File: config.mk
export PLATFORM = ihp-sg13g2
export DESIGN_NAME = range_counter
export DESIGN_NICKNAME = d
export VERILOG_FILES = /design/src/rtl/range_counter.sv
export SDC_FILE = /design/constraint.sdc
export NUM_CORES = 1
export LEC_CHECK = 0
export BUFFER_PORTS_ARGS = -buffer_cell sg13g2_buf_1
export CORE_MARGIN = 20
export CORE_UTILIZATION = 40
export CTS_CLUSTER_DIAMETER = 200
export DETAILED_ROUTE_END_ITERATION = 7
export HOLD_SLACK_MARGIN = 0.03
export PLACE_DENSITY = 0.58
export SLEW_MARGIN = 15
export SYNTH_ARGS = -nofsm -noshare
export SYNTH_HDL_FRONTEND = slang
export SYNTH_SLANG_ARGS = --single-unit
export TNS_END_PERCENT = 20
File: constraint.sdc
create_clock -name clk -period 4.4 [get_ports clk]
set_clock_uncertainty 0.1 [all_clocks]
set_input_delay 0.22 -clock clk [delete_from_list [all_inputs] [get_ports clk]]
set_output_delay 0.22 -clock clk [all_outputs]
set_load 0.01 [all_outputs]
File: src/rtl/range_counter.sv
// Bounded up/down counter over [MIN, MAX] with programmable step and wrap/saturate/bounce boundary modes.
// Optional prescaler is built only when RANGE_COUNTER_PRESCALE_EN is defined.
module range_counter #(
    parameter int WIDTH      = 8,
    parameter int MIN        = 10,
    parameter int MAX        = 100,
    parameter int STEP_WIDTH = 4,
    parameter int PRESCALE   = 4
) (
    input  logic                  clk,
    input  logic                  rst,
    input  logic                  en,
    input  logic                  set,
    input  logic [WIDTH-1:0]      din,
    input  logic [STEP_WIDTH-1:0] step,
    input  logic                  up_down,
    input  logic [1:0]            mode,
    output logic [WIDTH-1:0]      count,
    output logic                  dir,
    output logic                  at_min,
    output logic                  at_max,
    output logic                  finish,
    output logic                  wrapped
);

    localparam logic [WIDTH:0]   MIN_X = (WIDTH+1)'(MIN);
    localparam logic [WIDTH:0]   MAX_X = (WIDTH+1)'(MAX);
    localparam logic [WIDTH-1:0] MIN_W = WIDTH'(MIN);
    localparam logic [WIDTH-1:0] MAX_W = WIDTH'(MAX);
    localparam bit PRESCALE_VALID = (PRESCALE >= 1);

    logic [WIDTH-1:0] count_reg, count_next;
    logic             dir_reg, dir_next;
    logic             finish_reg, finish_next;
    logic             wrapped_reg, wrapped_next;

    logic             advance;
    logic             wrap_mode, bounce_mode, eff_dir;
    logic [WIDTH:0]   count_x, step_x, sum_x, floor_x, din_x;
    logic [WIDTH-1:0] diff_w, din_clamped;
    logic             up_over, up_hit, dn_over, dn_hit;

    assign wrap_mode   = (mode == 2'd0);
    assign bounce_mode = (mode == 2'd2);
    // In bounce mode the stored direction drives travel; otherwise the request does.
    assign eff_dir     = bounce_mode ? dir_reg : up_down;

    // Boundary arithmetic is done one bit wider so overflow/underflow stay visible.
    assign count_x = {1'b0, count_reg};
    assign step_x  = {{(WIDTH+1-STEP_WIDTH){1'b0}}, step};
    assign sum_x   = count_x + step_x;
    assign floor_x = MIN_X + step_x;
    assign diff_w  = count_reg - step_x[WIDTH-1:0];

    assign up_over = (sum_x > MAX_X);
    assign up_hit  = (sum_x == MAX_X);
    assign dn_over = (count_x < floor_x);
    assign dn_hit  = (count_x == floor_x);

    assign din_x       = {1'b0, din};
    assign din_clamped = (din_x < MIN_X) ? MIN_W :
                         (din_x > MAX_X) ? MAX_W : din;

`ifdef RANGE_COUNTER_PRESCALE_EN
    localparam int PW = (PRESCALE > 1) ? $clog2(PRESCALE) : 1;
    localparam logic [PW-1:0] PRESCALE_LAST = PW'(PRESCALE - 1);

    logic [PW-1:0] presc_reg, presc_next;
    logic          presc_tick;

    assign presc_tick = (presc_reg == PRESCALE_LAST);
    assign advance    = en && presc_tick && PRESCALE_VALID;

    always_comb begin
        presc_next = presc_reg;
        if (set) begin
            presc_next = '0;
        end else if (en) begin
            presc_next = presc_tick ? '0 : presc_reg + 1'b1;
        end
    end

    always_ff @(posedge clk) begin
        if (rst) begin
            presc_reg <= '0;
        end else begin
            presc_reg <= presc_next;
        end
    end
`else
    assign advance = en && PRESCALE_VALID;
`endif

    always_comb begin
        count_next   = count_reg;
        dir_next     = bounce_mode ? dir_reg : up_down;
        finish_next  = 1'b0;
        wrapped_next = 1'b0;

        if (set) begin
            count_next = din_clamped;
            dir_next   = up_down;
        end else if (advance && (step != '0)) begin
            if (eff_dir) begin
                if (up_hit) begin
                    count_next  = MAX_W;
                    finish_next = 1'b1;
                    if (bounce_mode) begin
                        dir_next = 1'b0;
                    end
                end else if (up_over) begin
                    if (wrap_mode) begin
                        count_next   = MIN_W;
                        wrapped_next = 1'b1;
                    end else if (bounce_mode) begin
                        count_next  = MAX_W;
                        finish_next = 1'b1;
                        dir_next    = 1'b0;
                    end else begin
                        count_next  = MAX_W;
                        finish_next = (count_reg != MAX_W);
                    end
                end else begin
                    count_next = sum_x[WIDTH-1:0];
                end
            end else begin
                if (dn_hit) begin
                    count_next  = MIN_W;
                    finish_next = 1'b1;
                    if (bounce_mode) begin
                        dir_next = 1'b1;
                    end
                end else if (dn_over) begin
                    if (wrap_mode) begin
                        count_next   = MAX_W;
                        wrapped_next = 1'b1;
                    end else if (bounce_mode) begin
                        count_next  = MIN_W;
                        finish_next = 1'b1;
                        dir_next    = 1'b1;
                    end else begin
                        count_next  = MIN_W;
                        finish_next = (count_reg != MIN_W);
                    end
                end else begin
                    count_next = diff_w;
                end
            end
        end
    end

    always_ff @(posedge clk) begin
        if (rst) begin
            count_reg   <= MIN_W;
            dir_reg     <= 1'b1;
            finish_reg  <= 1'b0;
            wrapped_reg <= 1'b0;
        end else begin
            count_reg   <= count_next;
            dir_reg     <= dir_next;
            finish_reg  <= finish_next;
            wrapped_reg <= wrapped_next;
        end
    end

    assign count   = count_reg;
    assign dir     = dir_reg;
    assign finish  = finish_reg;
    assign wrapped = wrapped_reg;
    assign at_min  = (count_reg == MIN_W);
    assign at_max  = (count_reg == MAX_W);

endmodule

-- Word-level counts from Yosys, hierarchy flattened
Cells that the tools add are included.
- bits of input ports: 19
- logic and storage cells: 62
- output and inout port bits: 13
- register bits: 11
- reduce and logical (&&, ||, !) cells: 5
- muxes and demuxes: 38
- order comparisons: 4
- bitwise operators: 1
- add/subtract/negate cells: 3
- equality and inequality tests: 7
- operator list (kind ; count):
    8-bit 2-to-1 mux ; 9
    1-bit 2-to-1 mux ; 27
    7-bit 2-to-1 mux ; 2
    8-bit by 4-bit adder with 9-bit output ; 1
    9-bit by 7-bit == test with 1-bit output (second input constant) ; 1
    9-bit by 7-bit greater-than comparator with 1-bit output (second input constant) ; 1
    8-bit by 4-bit == test with 1-bit output (second input constant) ; 1
    8-bit by 5-bit == test with 1-bit output ; 1
    8-bit by 7-bit == test with 1-bit output (second input constant) ; 1
    8-bit by 7-bit greater-than comparator with 1-bit output (second input constant) ; 1
    8-bit by 4-bit less-than comparator with 1-bit output (second input constant) ; 1
    8-bit by 5-bit less-than comparator with 1-bit output ; 1
    8-bit by 4-bit != test with 1-bit output (second input constant) ; 1
    8-bit by 7-bit != test with 1-bit output (second input constant) ; 1
    8-bit by 4-bit subtractor with 8-bit output ; 1
    4-bit by 4-bit adder with 5-bit output (first input constant) ; 1
    4-bit nonzero test ; 1
    3-bit OR reduction ; 1
    2-bit == test (second input constant) ; 1
    2-bit zero test ; 1
    2-bit nonzero test ; 1
    1-bit logical AND ; 1
    1-bit NOT ; 1

-- Longest topological paths before layout
Gate-level depths: netlist (run 1).
- depth in word-level cells: 9
- depth in mapped cells: 10
- mapped depth without buffers: 7

-- Worst setup path after synthesis (run 1)
No wires, ideal clock.
- kind: flip-flop to flip-flop
- start: register count_reg[0] (netlist: count[0])
- end: register count_reg[6] (netlist: count[6])
- library setup time: 0.137 ns
- arrival time: 1.396 ns
- setup slack: 2.767 ns
- cell stages (with the launch flop): 9
- buffers on the path: 1
- required time: 4.163 ns
- clock period less this slack: 1.633 ns
- cell sequence: dfrbpq_1 buf_8 and2_2 a221oi_1 o21ai_1 a21o_2 a221oi_1 a221oi_1 nor4_2
- cells in the longest elaborated chain, start to end: 7
- elaborated cells on any way between the ends: 13
- those cells by class: 2 x add/sub; 2 x order compare; 2 x eq/ne; 7 x mux
- ends and longest elaborated chain (what ; RTL line ; text):
    from (decl) ; 32 ; logic [WIDTH-1:0] count_reg, count_next;
    from (signal assigned) ; 159 ; count_reg <= count_next;
    8-bit by 4-bit adder with 9-bit output ; 51 ; assign sum_x = count_x + step_x;
    9-bit by 7-bit greater-than comparator with 1-bit output ; 55 ; assign up_over = (sum_x > MAX_X);
    8-bit 2-to-1 mux ; 111 ; end else if (up_over) begin
    8-bit 2-to-1 mux ; 105 ; if (up_hit) begin
    8-bit 2-to-1 mux * ; 104 ; if (eff_dir) begin
    8-bit 2-to-1 mux * ; 103 ; end else if (advance && (step != '0)) begin
    8-bit 2-to-1 mux * ; 100 ; if (set) begin
Mark *: on every way between the ends. The rest lies on a longest branch, timed or not. The select of a mux whose other input is x is not followed.
A chain may end at the register's enable or synchronous reset.

-- Worst setup path in the final report (run 1)
- start: register count_reg[2] (netlist: count[2])
- end: register count_reg[2] (netlist: count[2])
Same word-level chain as after synthesis.

==> results of run 1 <==
logic make-up after synthesis:
kind of cell	count (synthesis)
simple gates	121
xor+xnor	12
other cells	1
flops	11
compound gates	73
mux	3
buf+inv	24
power groups by stage:
stage	clock network [mW]	logic, mW	registers, mW
4_1_cts	0.0517	0.141	0.151
5_1_grt	0.0554	0.158	0.151
2_1_floorplan	0	0.105	0.149
3_3_place_gp	0	0.142	0.152
3_5_place_dp	0	0.141	0.152
6_report	0.0501	0.142	0.150
cell usage in the layout, fill, tap and decap left out, types with 6 or more instances in the layout:
cell type / instances
a221oi_1: 14
nand3_1: 9
xnor2_1: 8
or2_1: 8
tiehi: 11
inv_1: 10
and2_1: 8
nand2b_1: 11
nand3b_1: 6
nor3_1: 20
buf_1: 48
nor2b_1: 7
o21ai_1: 27
dfrbpq_1: 11
a21oi_1: 22
nor2_1: 20
nand2_1: 17
layout make-up:
type | count | area, um^2 | area share [%]
multi-input combinational | 209 | 2100 | 66.4
sequential | 11 | 539 | 17.0
timing repair buffer | 48 | 348 | 11.0
tie | 11 | 79.8 | 2.52
inverter | 9 | 49.0 | 1.55
clock buffer | 3 | 43.5 | 1.37
clock inverter | 1 | 5.44 | 0.172
stage by stage:
stage,utilization (%),setup WS [ps],cells,hold WS (ps)
after floorplan,-,2770,255,236
after global placement,47.0,2380,288,283
after detailed placement,47.0,2360,288,267
after CTS,47.8,2500,292,141
after global routing,47.8,2310,292,148
final,47.8,2490,292,145
how the worst min path moves through the flow:
| stage | startpoint | endpoint | cells after the start |
|---|---|---|---|
| global placement | count[7]$_SDFFE_PP0P_ | count[7]$_SDFFE_PP0P_ | 2 |
| floorplan | din[4] | count[4]$_SDFFE_PP0P_ | 2 |
| global route | set | count[2]$_SDFFE_PP0P_ | 2 |
| detailed placement | count[7]$_SDFFE_PP0P_ | count[7]$_SDFFE_PP0P_ | 2 |
| finish | set | count[2]$_SDFFE_PP0P_ | 2 |
| CTS | set | count[2]$_SDFFE_PP0P_ | 2 |
layer usage:
layer   part of all wire [%]  up-vias  routed length [um]  track usage (%)
Metal1                     -      970                   -                -
Metal2                    48      831                3360             14.7
Metal3                    48       49                3310             10.5
Metal4                   3.8        0                 266            0.212
Metal5                     0        -                   0                0
cell usage after synthesis, types with 4 or more instances:
cell | instances | area share (%)
nand3_1 | 9 | 2.9
dfrbpq_1 | 11 | 19
xor2_1 | 4 | 2.1
or2_1 | 8 | 2.6
a22oi_1 | 5 | 1.9
nor4_1 | 5 | 1.9
nand3b_1 | 6 | 2.7
a21oi_1 | 22 | 7.1
nand2_1 | 17 | 4.4
a221oi_1 | 14 | 7.2
nor3_1 | 20 | 6.4
inv_1 | 9 | 1.7
xnor2_1 | 8 | 4.1
o21ai_1 | 27 | 8.7
nor2b_1 | 7 | 2.2
and2_1 | 8 | 2.6
buf_1 | 13 | 3.3
a21o_1 | 4 | 1.8
nand2b_1 | 11 | 3.5
nor2_1 | 20 | 5.1
or3_1 | 5 | 2.2
==> impl_metrics.env, run 1 <==
export IMPL_synth_seq_area_share_pct=19.1
export IMPL_viasPerCell=6.34
export IMPL_drv_slew=0
export IMPL_reg2regPathDepth=9
export IMPL_criticalPathCategory="flip-flop to flip-flop"
export IMPL_drive_gt1_share_pct=2.05
export IMPL_syn_inst=245
export IMPL_path_depth=9
export IMPL_rows=21
export IMPL_finalCriticalPeriod_ps=1910
export IMPL_cp_data_arrival_time_ps=1850
export IMPL_dp_hpwl_mm=5.79
export IMPL_dieHeight_um=124
export IMPL_power_internal_mw=0.225
export IMPL_clock_latency_ps=170
export IMPL_drv_fanout=0
export IMPL_post_synth_cell_area_avg_um2=11.5
export IMPL_fmax_mhz=524
export IMPL_cts_root_buf="buf_4"
export IMPL_synthFlopType="dfrbpq_1"
export IMPL_reg2reg_from="count[2]$_SDFFE_PP0P_"
export IMPL_power_leakage_nw=225
export IMPL_power_frac_seq_pct=43.9
export IMPL_cts_resized=0
export IMPL_drc=0
export IMPL_core_area_mm2=0.00663
export IMPL_yosysWarningCount=1
export IMPL_cts_made_buffers=3
export IMPL_hold_viol=0
export IMPL_switchingPower_mw=0.117
export IMPL_path_cells="buf_1 > buf_1 > or2_1 > o21ai_1 > o21ai_1 > a21o_2 > a21o_1 > mux2_1 > a221oi_1"
export IMPL_ant_nets=0
export IMPL_drt_iter0_drc=72
export IMPL_overflow=0
export IMPL_synth_mux_area_share_pct=1.93
export IMPL_pwr_share_comb_pct=41.5
export IMPL_routed_wl_mm=6.93
export IMPL_rr_endpoint="count[2]$_SDFFE_PP0P_"
export IMPL_worst_setup_path_end_kind="flip-flop"
export IMPL_dieArea_mm2=0.0154
export IMPL_synth_simple_area_share_pct=39.2
export IMPL_p_per_area_mw_per_mm2=108
export IMPL_status="finished clean"
export IMPL_io_pins=32
export IMPL_cts_hold_buffers_added=0
export IMPL_placed_cell_area_mm2=0.00312
export IMPL_cap_violations=0
export IMPL_setup_violations_final=0
export IMPL_synth_xor_area_share_pct=6.17
export IMPL_largest_register_ffs=8
export IMPL_hp_class="input port to flip-flop"
export IMPL_crit_required_ps=4340
export IMPL_grt_max_degree=9
export IMPL_antenna_found_initial=0
export IMPL_tightest_slew_ps=462
export IMPL_cp_max_fo=7
export IMPL_clk_pin_slew_ps=50
export IMPL_syn_to_final_growth_pct=12.1
export IMPL_power_total_mw=0.343
export IMPL_nNetsFinal=312
export IMPL_htreeDepth=1
export IMPL_netSwitchingFraction_pct=34.2
export IMPL_taps=0
export IMPL_vias=1850
export IMPL_reg2reg_slack_ps=2490
export IMPL_path_buf_inv=2
export IMPL_finalCritPeriodShare_pct=43.4
export IMPL_synth_compound_area_share_pct=27.2
export IMPL_grt_pass1_wl_mm=11.2
export IMPL_gp_congestion=0.506
export IMPL_drt_pass1_iterations=4
export IMPL_final_cell_area_mm2=0.00317
export IMPL_syn_area_mm2=0.00283
export IMPL_vdd_drop_max_mv=1.09
export IMPL_crit_start="count[2]$_SDFFE_PP0P_"
export IMPL_clkPwrFrac_pct=14.6
export IMPL_crit_path_end="count[2]$_SDFFE_PP0P_"
export IMPL_cts_sinks=11
export IMPL_cp_top_family="compound AO/OA/AOI/OAI gates"
export IMPL_port_buffers=31
export IMPL_rsz0062_at_grt="false"
export IMPL_crit_path_top_delay_cell="dfrbpq_1"
export IMPL_slew_headroom_pct=81.6
export IMPL_fill_cells=425
export IMPL_diodes=0
export IMPL_cts_setup_buffers=0
export IMPL_cp_start_kind="flip-flop"
export IMPL_synth_seq_cells=11
export IMPL_track_usage_pct=6.23
export IMPL_synth_comb_area_leader="simple AND/OR/NAND/NOR gates"
export IMPL_critPathMaxStageDelay_ps=240
export IMPL_cts_tree="built"
export IMPL_initial_core_util_pct=42.6
export IMPL_die_w_um=124
export IMPL_grt_pass1_vias=1889
export IMPL_setup_tns_final_ps=0
export IMPL_ys_types=30
export IMPL_wl_per_cell_um=23.7
export IMPL_clockBufferDepth=2
Power figures use the tool's default switching activity.
==> run 2, diff against run 1 <==
==> constraint.sdc (replaced) <==
create_clock -name clk -period 1.9 [get_ports clk]
set_clock_uncertainty 0.1 [all_clocks]
set_input_delay 0.095 -clock clk [delete_from_list [all_inputs] [get_ports clk]]
set_output_delay 0.095 -clock clk [all_outputs]
set_load 0.01 [all_outputs]
==> impl_metrics.env, run 2 (synthesized netlist as in run 1, its figures left out) <==
export IMPL_rsz0062_at_grt="false"
export IMPL_power_leakage_nw=218
export IMPL_setup_violations_final=0
export IMPL_setup_tns_final_ps=0
export IMPL_dp_hpwl_mm=6.01
export IMPL_grt_max_degree=9
export IMPL_slew_headroom_pct=87.2
export IMPL_path_cells="buf_1 > nand2b_1 > a221oi_1 > nor3_1 > a22oi_1 > buf_1 > a21oi_1 > nand3_1 > a221oi_1"
export IMPL_hp_class="input port to flip-flop"
export IMPL_port_buffers=31
export IMPL_track_usage_pct=6.41
export IMPL_cts_resized=0
export IMPL_power_frac_seq_pct=43.1
export IMPL_placed_cell_area_mm2=0.00317
export IMPL_clock_latency_ps=170
export IMPL_viasPerCell=6.28
export IMPL_criticalPathCategory="flip-flop to flip-flop"
export IMPL_hold_viol=0
export IMPL_cp_top_family="compound AO/OA/AOI/OAI gates"
export IMPL_cp_max_fo=8
export IMPL_crit_path_top_delay_cell="dfrbpq_1"
export IMPL_switchingPower_mw=0.278
export IMPL_drv_slew=0
export IMPL_overflow=0
export IMPL_crit_required_ps=1840
export IMPL_vias=1889
export IMPL_netSwitchingFraction_pct=34.4
export IMPL_antenna_found_initial=0
export IMPL_drc=0
export IMPL_cp_data_arrival_time_ps=1640
export IMPL_status="finished clean"
export IMPL_drt_iter0_drc=176
export IMPL_worst_setup_path_end_kind="flip-flop"
export IMPL_cts_tree="built"
export IMPL_cp_start_kind="flip-flop"
export IMPL_pwr_share_comb_pct=42.4
export IMPL_drt_pass1_iterations=4
export IMPL_htreeDepth=1
export IMPL_clkPwrFrac_pct=14.5
export IMPL_dieArea_mm2=0.0154
export IMPL_die_w_um=124
export IMPL_regArea_um2=539
export IMPL_rows=21
export IMPL_io_pins=32
export IMPL_p_per_area_mw_per_mm2=250
export IMPL_largest_register_ffs=8
export IMPL_taps=0
export IMPL_fmax_mhz=586
export IMPL_finalCriticalPeriod_ps=1710
export IMPL_syn_to_final_growth_pct=14.5
export IMPL_vdd_drop_max_mv=1.98
export IMPL_gp_congestion=0.508
export IMPL_ant_nets=0
export IMPL_cap_violations=0
export IMPL_cts_made_buffers=3
export IMPL_initial_core_util_pct=42.6
export IMPL_clockBufferDepth=2
export IMPL_nNetsFinal=321
export IMPL_grt_pass1_wl_mm=11.4
export IMPL_tightest_slew_ps=321
export IMPL_core_area_mm2=0.00663
export IMPL_finalCritPeriodShare_pct=89.9
export IMPL_critPathMaxStageDelay_ps=260
export IMPL_drv_fanout=0
export IMPL_multi_input_area_mm2=0.00210
export IMPL_grt_pass1_vias=1885
export IMPL_path_buf_inv=2
export IMPL_cts_sinks=11
export IMPL_drive_gt1_share_pct=1.99
export IMPL_cts_root_buf="buf_4"
export IMPL_routed_wl_mm=7.07
export IMPL_power_internal_mw=0.529
export IMPL_wl_per_cell_um=23.5
export IMPL_reg2reg_from="count[1]$_SDFFE_PP1P_"
export IMPL_mostFrequentLayoutCells="57 x buf_1, 27 x o21ai_1, 22 x a21oi_1"
export IMPL_final_cell_area_mm2=0.00323
export IMPL_dieHeight_um=124
export IMPL_mostFrequentLayoutCell="buf_1"
export IMPL_holdCritStartpoint="din[4]"
export IMPL_crit_start="count[1]$_SDFFE_PP1P_"
export IMPL_clk_pin_slew_ps=50
export IMPL_diodes=0
export IMPL_fill_cells=437
## run 2: final timing paths
path	to	slack, ps	cells after the start
worst max-delay path	count[4]$_SDFFE_PP0P_	190	9
worst min-delay path	count[4]$_SDFFE_PP0P_	30	3
worst max register to register	count[4]$_SDFFE_PP0P_	190	9
worst min register to register	count[7]$_SDFFE_PP0P_	300	2
## run 2: cell type report
| cell class | count | area share [%] |
|---|---|---|
| Multi-Input combinational cell | 209 | 65.0 |
| Clock inverter | 1 | 0.168 |
| Inverter | 9 | 1.52 |
| Timing Repair Buffer | 57 | 12.8 |
| Clock buffer | 3 | 1.35 |
| Sequential cell | 11 | 16.7 |
| Tie cell | 11 | 2.47 |
## run 2: through the flow
step	std cells	setup WS [ps]	power (mW)	hold WS [ps]	util [%]
2_1_floorplan	255	267	0.588	111	-
3_3_place_gp	295	162	0.692	219	47.8
3_5_place_dp	295	153	0.690	222	47.8
4_1_cts	299	156	0.806	35.6	48.5
5_1_grt	301	35.3	0.856	52.2	48.8
6_report	301	192	0.807	32.8	48.8
## run 2: routing by layer
metal	GRT usage (%)	vias to the layer above	wire length, um
Metal5	0	-	0
Metal4	0.272	0	335
Metal3	10.6	50	3290
Metal2	15.4	847	3450
Metal1	-	992	-
## run 2: what timing repair did
action	4_1_cts	5_1_grt
setup endpoints to repair	0	1
setup buffers	0	2
hold buffers	0	0
## run 2: power groups by stage
stage,clock network [mW],registers [mW],logic (mW)
floorplan,0,0.345,0.243
global placement,0,0.352,0.340
detailed placement,0,0.352,0.337
CTS,0.119,0.348,0.339
global route,0.124,0.351,0.381
finish,0.117,0.348,0.342
## run 2: worst min-delay path, cell delays in order
cell and delay, ps:
buf_1 70, nand2_1 40, a221oi_1 70
==> run 3, diff against run 2 <==
--- a/config.mk
+++ b/config.mk
@@ -5,13 +5,15 @@
 export SDC_FILE = /design/constraint.sdc
 export NUM_CORES = 1
 export LEC_CHECK = 0
+export ABC_AREA = 1
 export BUFFER_PORTS_ARGS = -buffer_cell sg13g2_buf_1
 export CORE_MARGIN = 20
 export CORE_UTILIZATION = 40
 export CTS_CLUSTER_DIAMETER = 200
 export DETAILED_ROUTE_END_ITERATION = 7
 export HOLD_SLACK_MARGIN = 0.03
-export PLACE_DENSITY = 0.58
+export PLACE_DENSITY = 0.59
+export RECOVER_POWER = 100
 export SLEW_MARGIN = 15
 export SYNTH_ARGS = -nofsm -noshare
 export SYNTH_HDL_FRONTEND = slang
==> impl_metrics.env, run 3 <==
export IMPL_criticalPathCategory="flip-flop to flip-flop"
export IMPL_overflow=0
export IMPL_synth_seq_cells=11
export IMPL_hold_viol=0
export IMPL_slew_headroom_pct=87.2
export IMPL_cts_tree="built"
export IMPL_rsz0062_at_grt="true"
export IMPL_drc=0
export IMPL_cp_max_fo=5
export IMPL_dieArea_mm2=0.0138
export IMPL_yosysTopAreaCell="dfrbpq_1"
export IMPL_taps=0
export IMPL_diodes=0
export IMPL_die_w_um=118
export IMPL_synthFlopType="dfrbpq_1"
export IMPL_cap_violations=0
export IMPL_viasPerCell=5.70
export IMPL_vias=1630
export IMPL_gp_congestion=0.505
export IMPL_status="finished clean"
export IMPL_setup_violations_final=0
export IMPL_syn_inst=228
export IMPL_p_per_area_mw_per_mm2=258
export IMPL_tightest_slew_ps=322
export IMPL_synth_simple_area_share_pct=44.5
export IMPL_cp_data_arrival_time_ps=1790
export IMPL_drt_iter0_drc=115
export IMPL_grt_pass1_wl_mm=9.24
export IMPL_antenna_found_initial=0
export IMPL_setup_tns_final_ps=0
export IMPL_ys_types=23
export IMPL_drv_fanout=0
export IMPL_syn_to_final_growth_pct=17.7
export IMPL_dpl_cell_count=271
export IMPL_synth_seq_area_share_pct=22.3
export IMPL_power_leakage_nw=172
export IMPL_dieHeight_um=118
export IMPL_crit_required_ps=1860
export IMPL_wl_per_cell_um=20.6
export IMPL_grt_max_degree=9
export IMPL_cts_root_buf="buf_4"
export IMPL_yosysMostFrequentCell="nand2_1"
export IMPL_synth_mux_area_share_pct=0
export IMPL_drt_pass1_iterations=4
export IMPL_cts_made_buffers=3
export IMPL_synth_common_cells="47 x nand2_1, 27 x inv_1, 24 x a21oi_1, 24 x nand3_1, 24 x nor2_1"
export IMPL_mostFrequentLayoutCell="buf_1"
export IMPL_post_synth_cell_area_avg_um2=10.6
export IMPL_yosysWarningCount=1
export IMPL_cp_start_kind="flip-flop"
export IMPL_power_total_mw=0.733
export IMPL_clock_latency_ps=180
export IMPL_finalNonFillerCells=286
export IMPL_fmax_mhz=546
export IMPL_finalCriticalPeriod_ps=1830
export IMPL_mostFrequentLayoutCells="48 x buf_1, 45 x nand2_1, 28 x inv_1"
export IMPL_io_pins=32
export IMPL_drv_slew=0
export IMPL_rows=19
export IMPL_dp_hpwl_mm=4.82
export IMPL_yosys_area_top_type_share_pct=22.3
export IMPL_dp_worst_setup_slack_ps=101
export IMPL_largest_register_ffs=8
export IMPL_synth_comb_area_leader="simple AND/OR/NAND/NOR gates"
export IMPL_cts_hold_buffers_added=0
export IMPL_initial_core_util_pct=43.5
export IMPL_worst_setup_path_end_kind="flip-flop"
export IMPL_cts_sinks=11
export IMPL_htreeDepth=1
export IMPL_track_usage_pct=5.95
export IMPL_setup_ws_ps=68.1
export IMPL_synth_compound_area_share_pct=16.2
export IMPL_ant_nets=0
export IMPL_clk_pin_slew_ps=50
export IMPL_syn_area_mm2=0.00241
export IMPL_routed_wl_mm=5.89
export IMPL_clockBufferDepth=2
export IMPL_synth_area_leaders="dfrbpq_1 22%, nand2_1 14%, a21oi_1 9.0%"
export IMPL_hp_class="input port to flip-flop"
export IMPL_synth_xor_area_share_pct=7.22
export IMPL_nNetsFinal=306
export IMPL_port_buffers=31
export IMPL_drive_gt1_share_pct=6.99
export IMPL_core_area_mm2=0.00555
export IMPL_grt_pass1_vias=1551
export IMPL_finalCritPeriodShare_pct=96.4
export IMPL_vdd_drop_max_mv=1.98
==> run 3: cells by family after synthesis <==
family	after synthesis
xor gates and xnor gates	12
and+or+nand+nor	128
AOI/OAI and AO/OA	42
buffers and inverters	34
DFF	11
other	1
==> run 3: where the power goes <==
| part | internal, mW | switching, mW |
|---|---|---|
| Clock | 0.0598 | 0.0570 |
| Sequential | 0.330 | 0.0117 |
| Combinational | 0.101 | 0.174 |
==> run 3: layout make-up <==
class	count	area, um^2
Clock buffer	3	43.5
Fill cell	369	2710
Tie cell	11	79.8
Sequential cell	11	544
Inverter	30	169
Multi-Input combinational cell	182	1650
Clock inverter	1	5.44
Timing Repair Buffer	48	348
==> run 3: worst paths after layout <==
| path | start | to | slack (ps) | cells after the start |
|---|---|---|---|---|
| max | count[1]$_SDFFE_PP1P_ | count[2]$_SDFFE_PP0P_ | 70 | 16 |
| min | rst | count[5]$_SDFFE_PP0P_ | 60 | 2 |
| max reg2reg | count[1]$_SDFFE_PP1P_ | count[2]$_SDFFE_PP0P_ | 70 | 16 |
| min reg2reg | count[7]$_SDFFE_PP0P_ | count[7]$_SDFFE_PP0P_ | 270 | 2 |
==> run 3: repair_timing <==
item,CTS,global route
gates resized for setup,0,6
setup buffers,0,11
endpoints found under the setup margin,0,9
==> run 3: metal layers <==
metal	vias up	global-route usage [%]	wire [um]
Metal1	863	-	-
Metal2	713	15.8	3120
Metal3	48	8.92	2460
Metal4	6	0	289
Metal5	-	0	10
==> run 3: through the flow <==
stage / hold WS (ps) / cell area, um^2 / utilization (%)
floorplan: 47.7 / 2490 / -
global placement: 230 / 2700 / 48.6
detailed placement: 229 / 2700 / 48.6
CTS: 57.7 / 2750 / 49.5
global route: 68.3 / 2840 / 51.2
finish: 58.1 / 2840 / 51.2
==> run 3: critical path: stages (launching register included) <==
cell and delay (ps):
dfrbpq_2 200, xor2_1 150, nand2_2 90, nand3_1 60
nand3_1 140, nand2_2 90, nand2_2 70, nand2_2 40
nand2_2 60, nor2_2 80, nand3_1 130, buf_1 120
nand3_1 90, nand3_1 100, nand2_1 60, nand2_1 60
a21oi_1 70
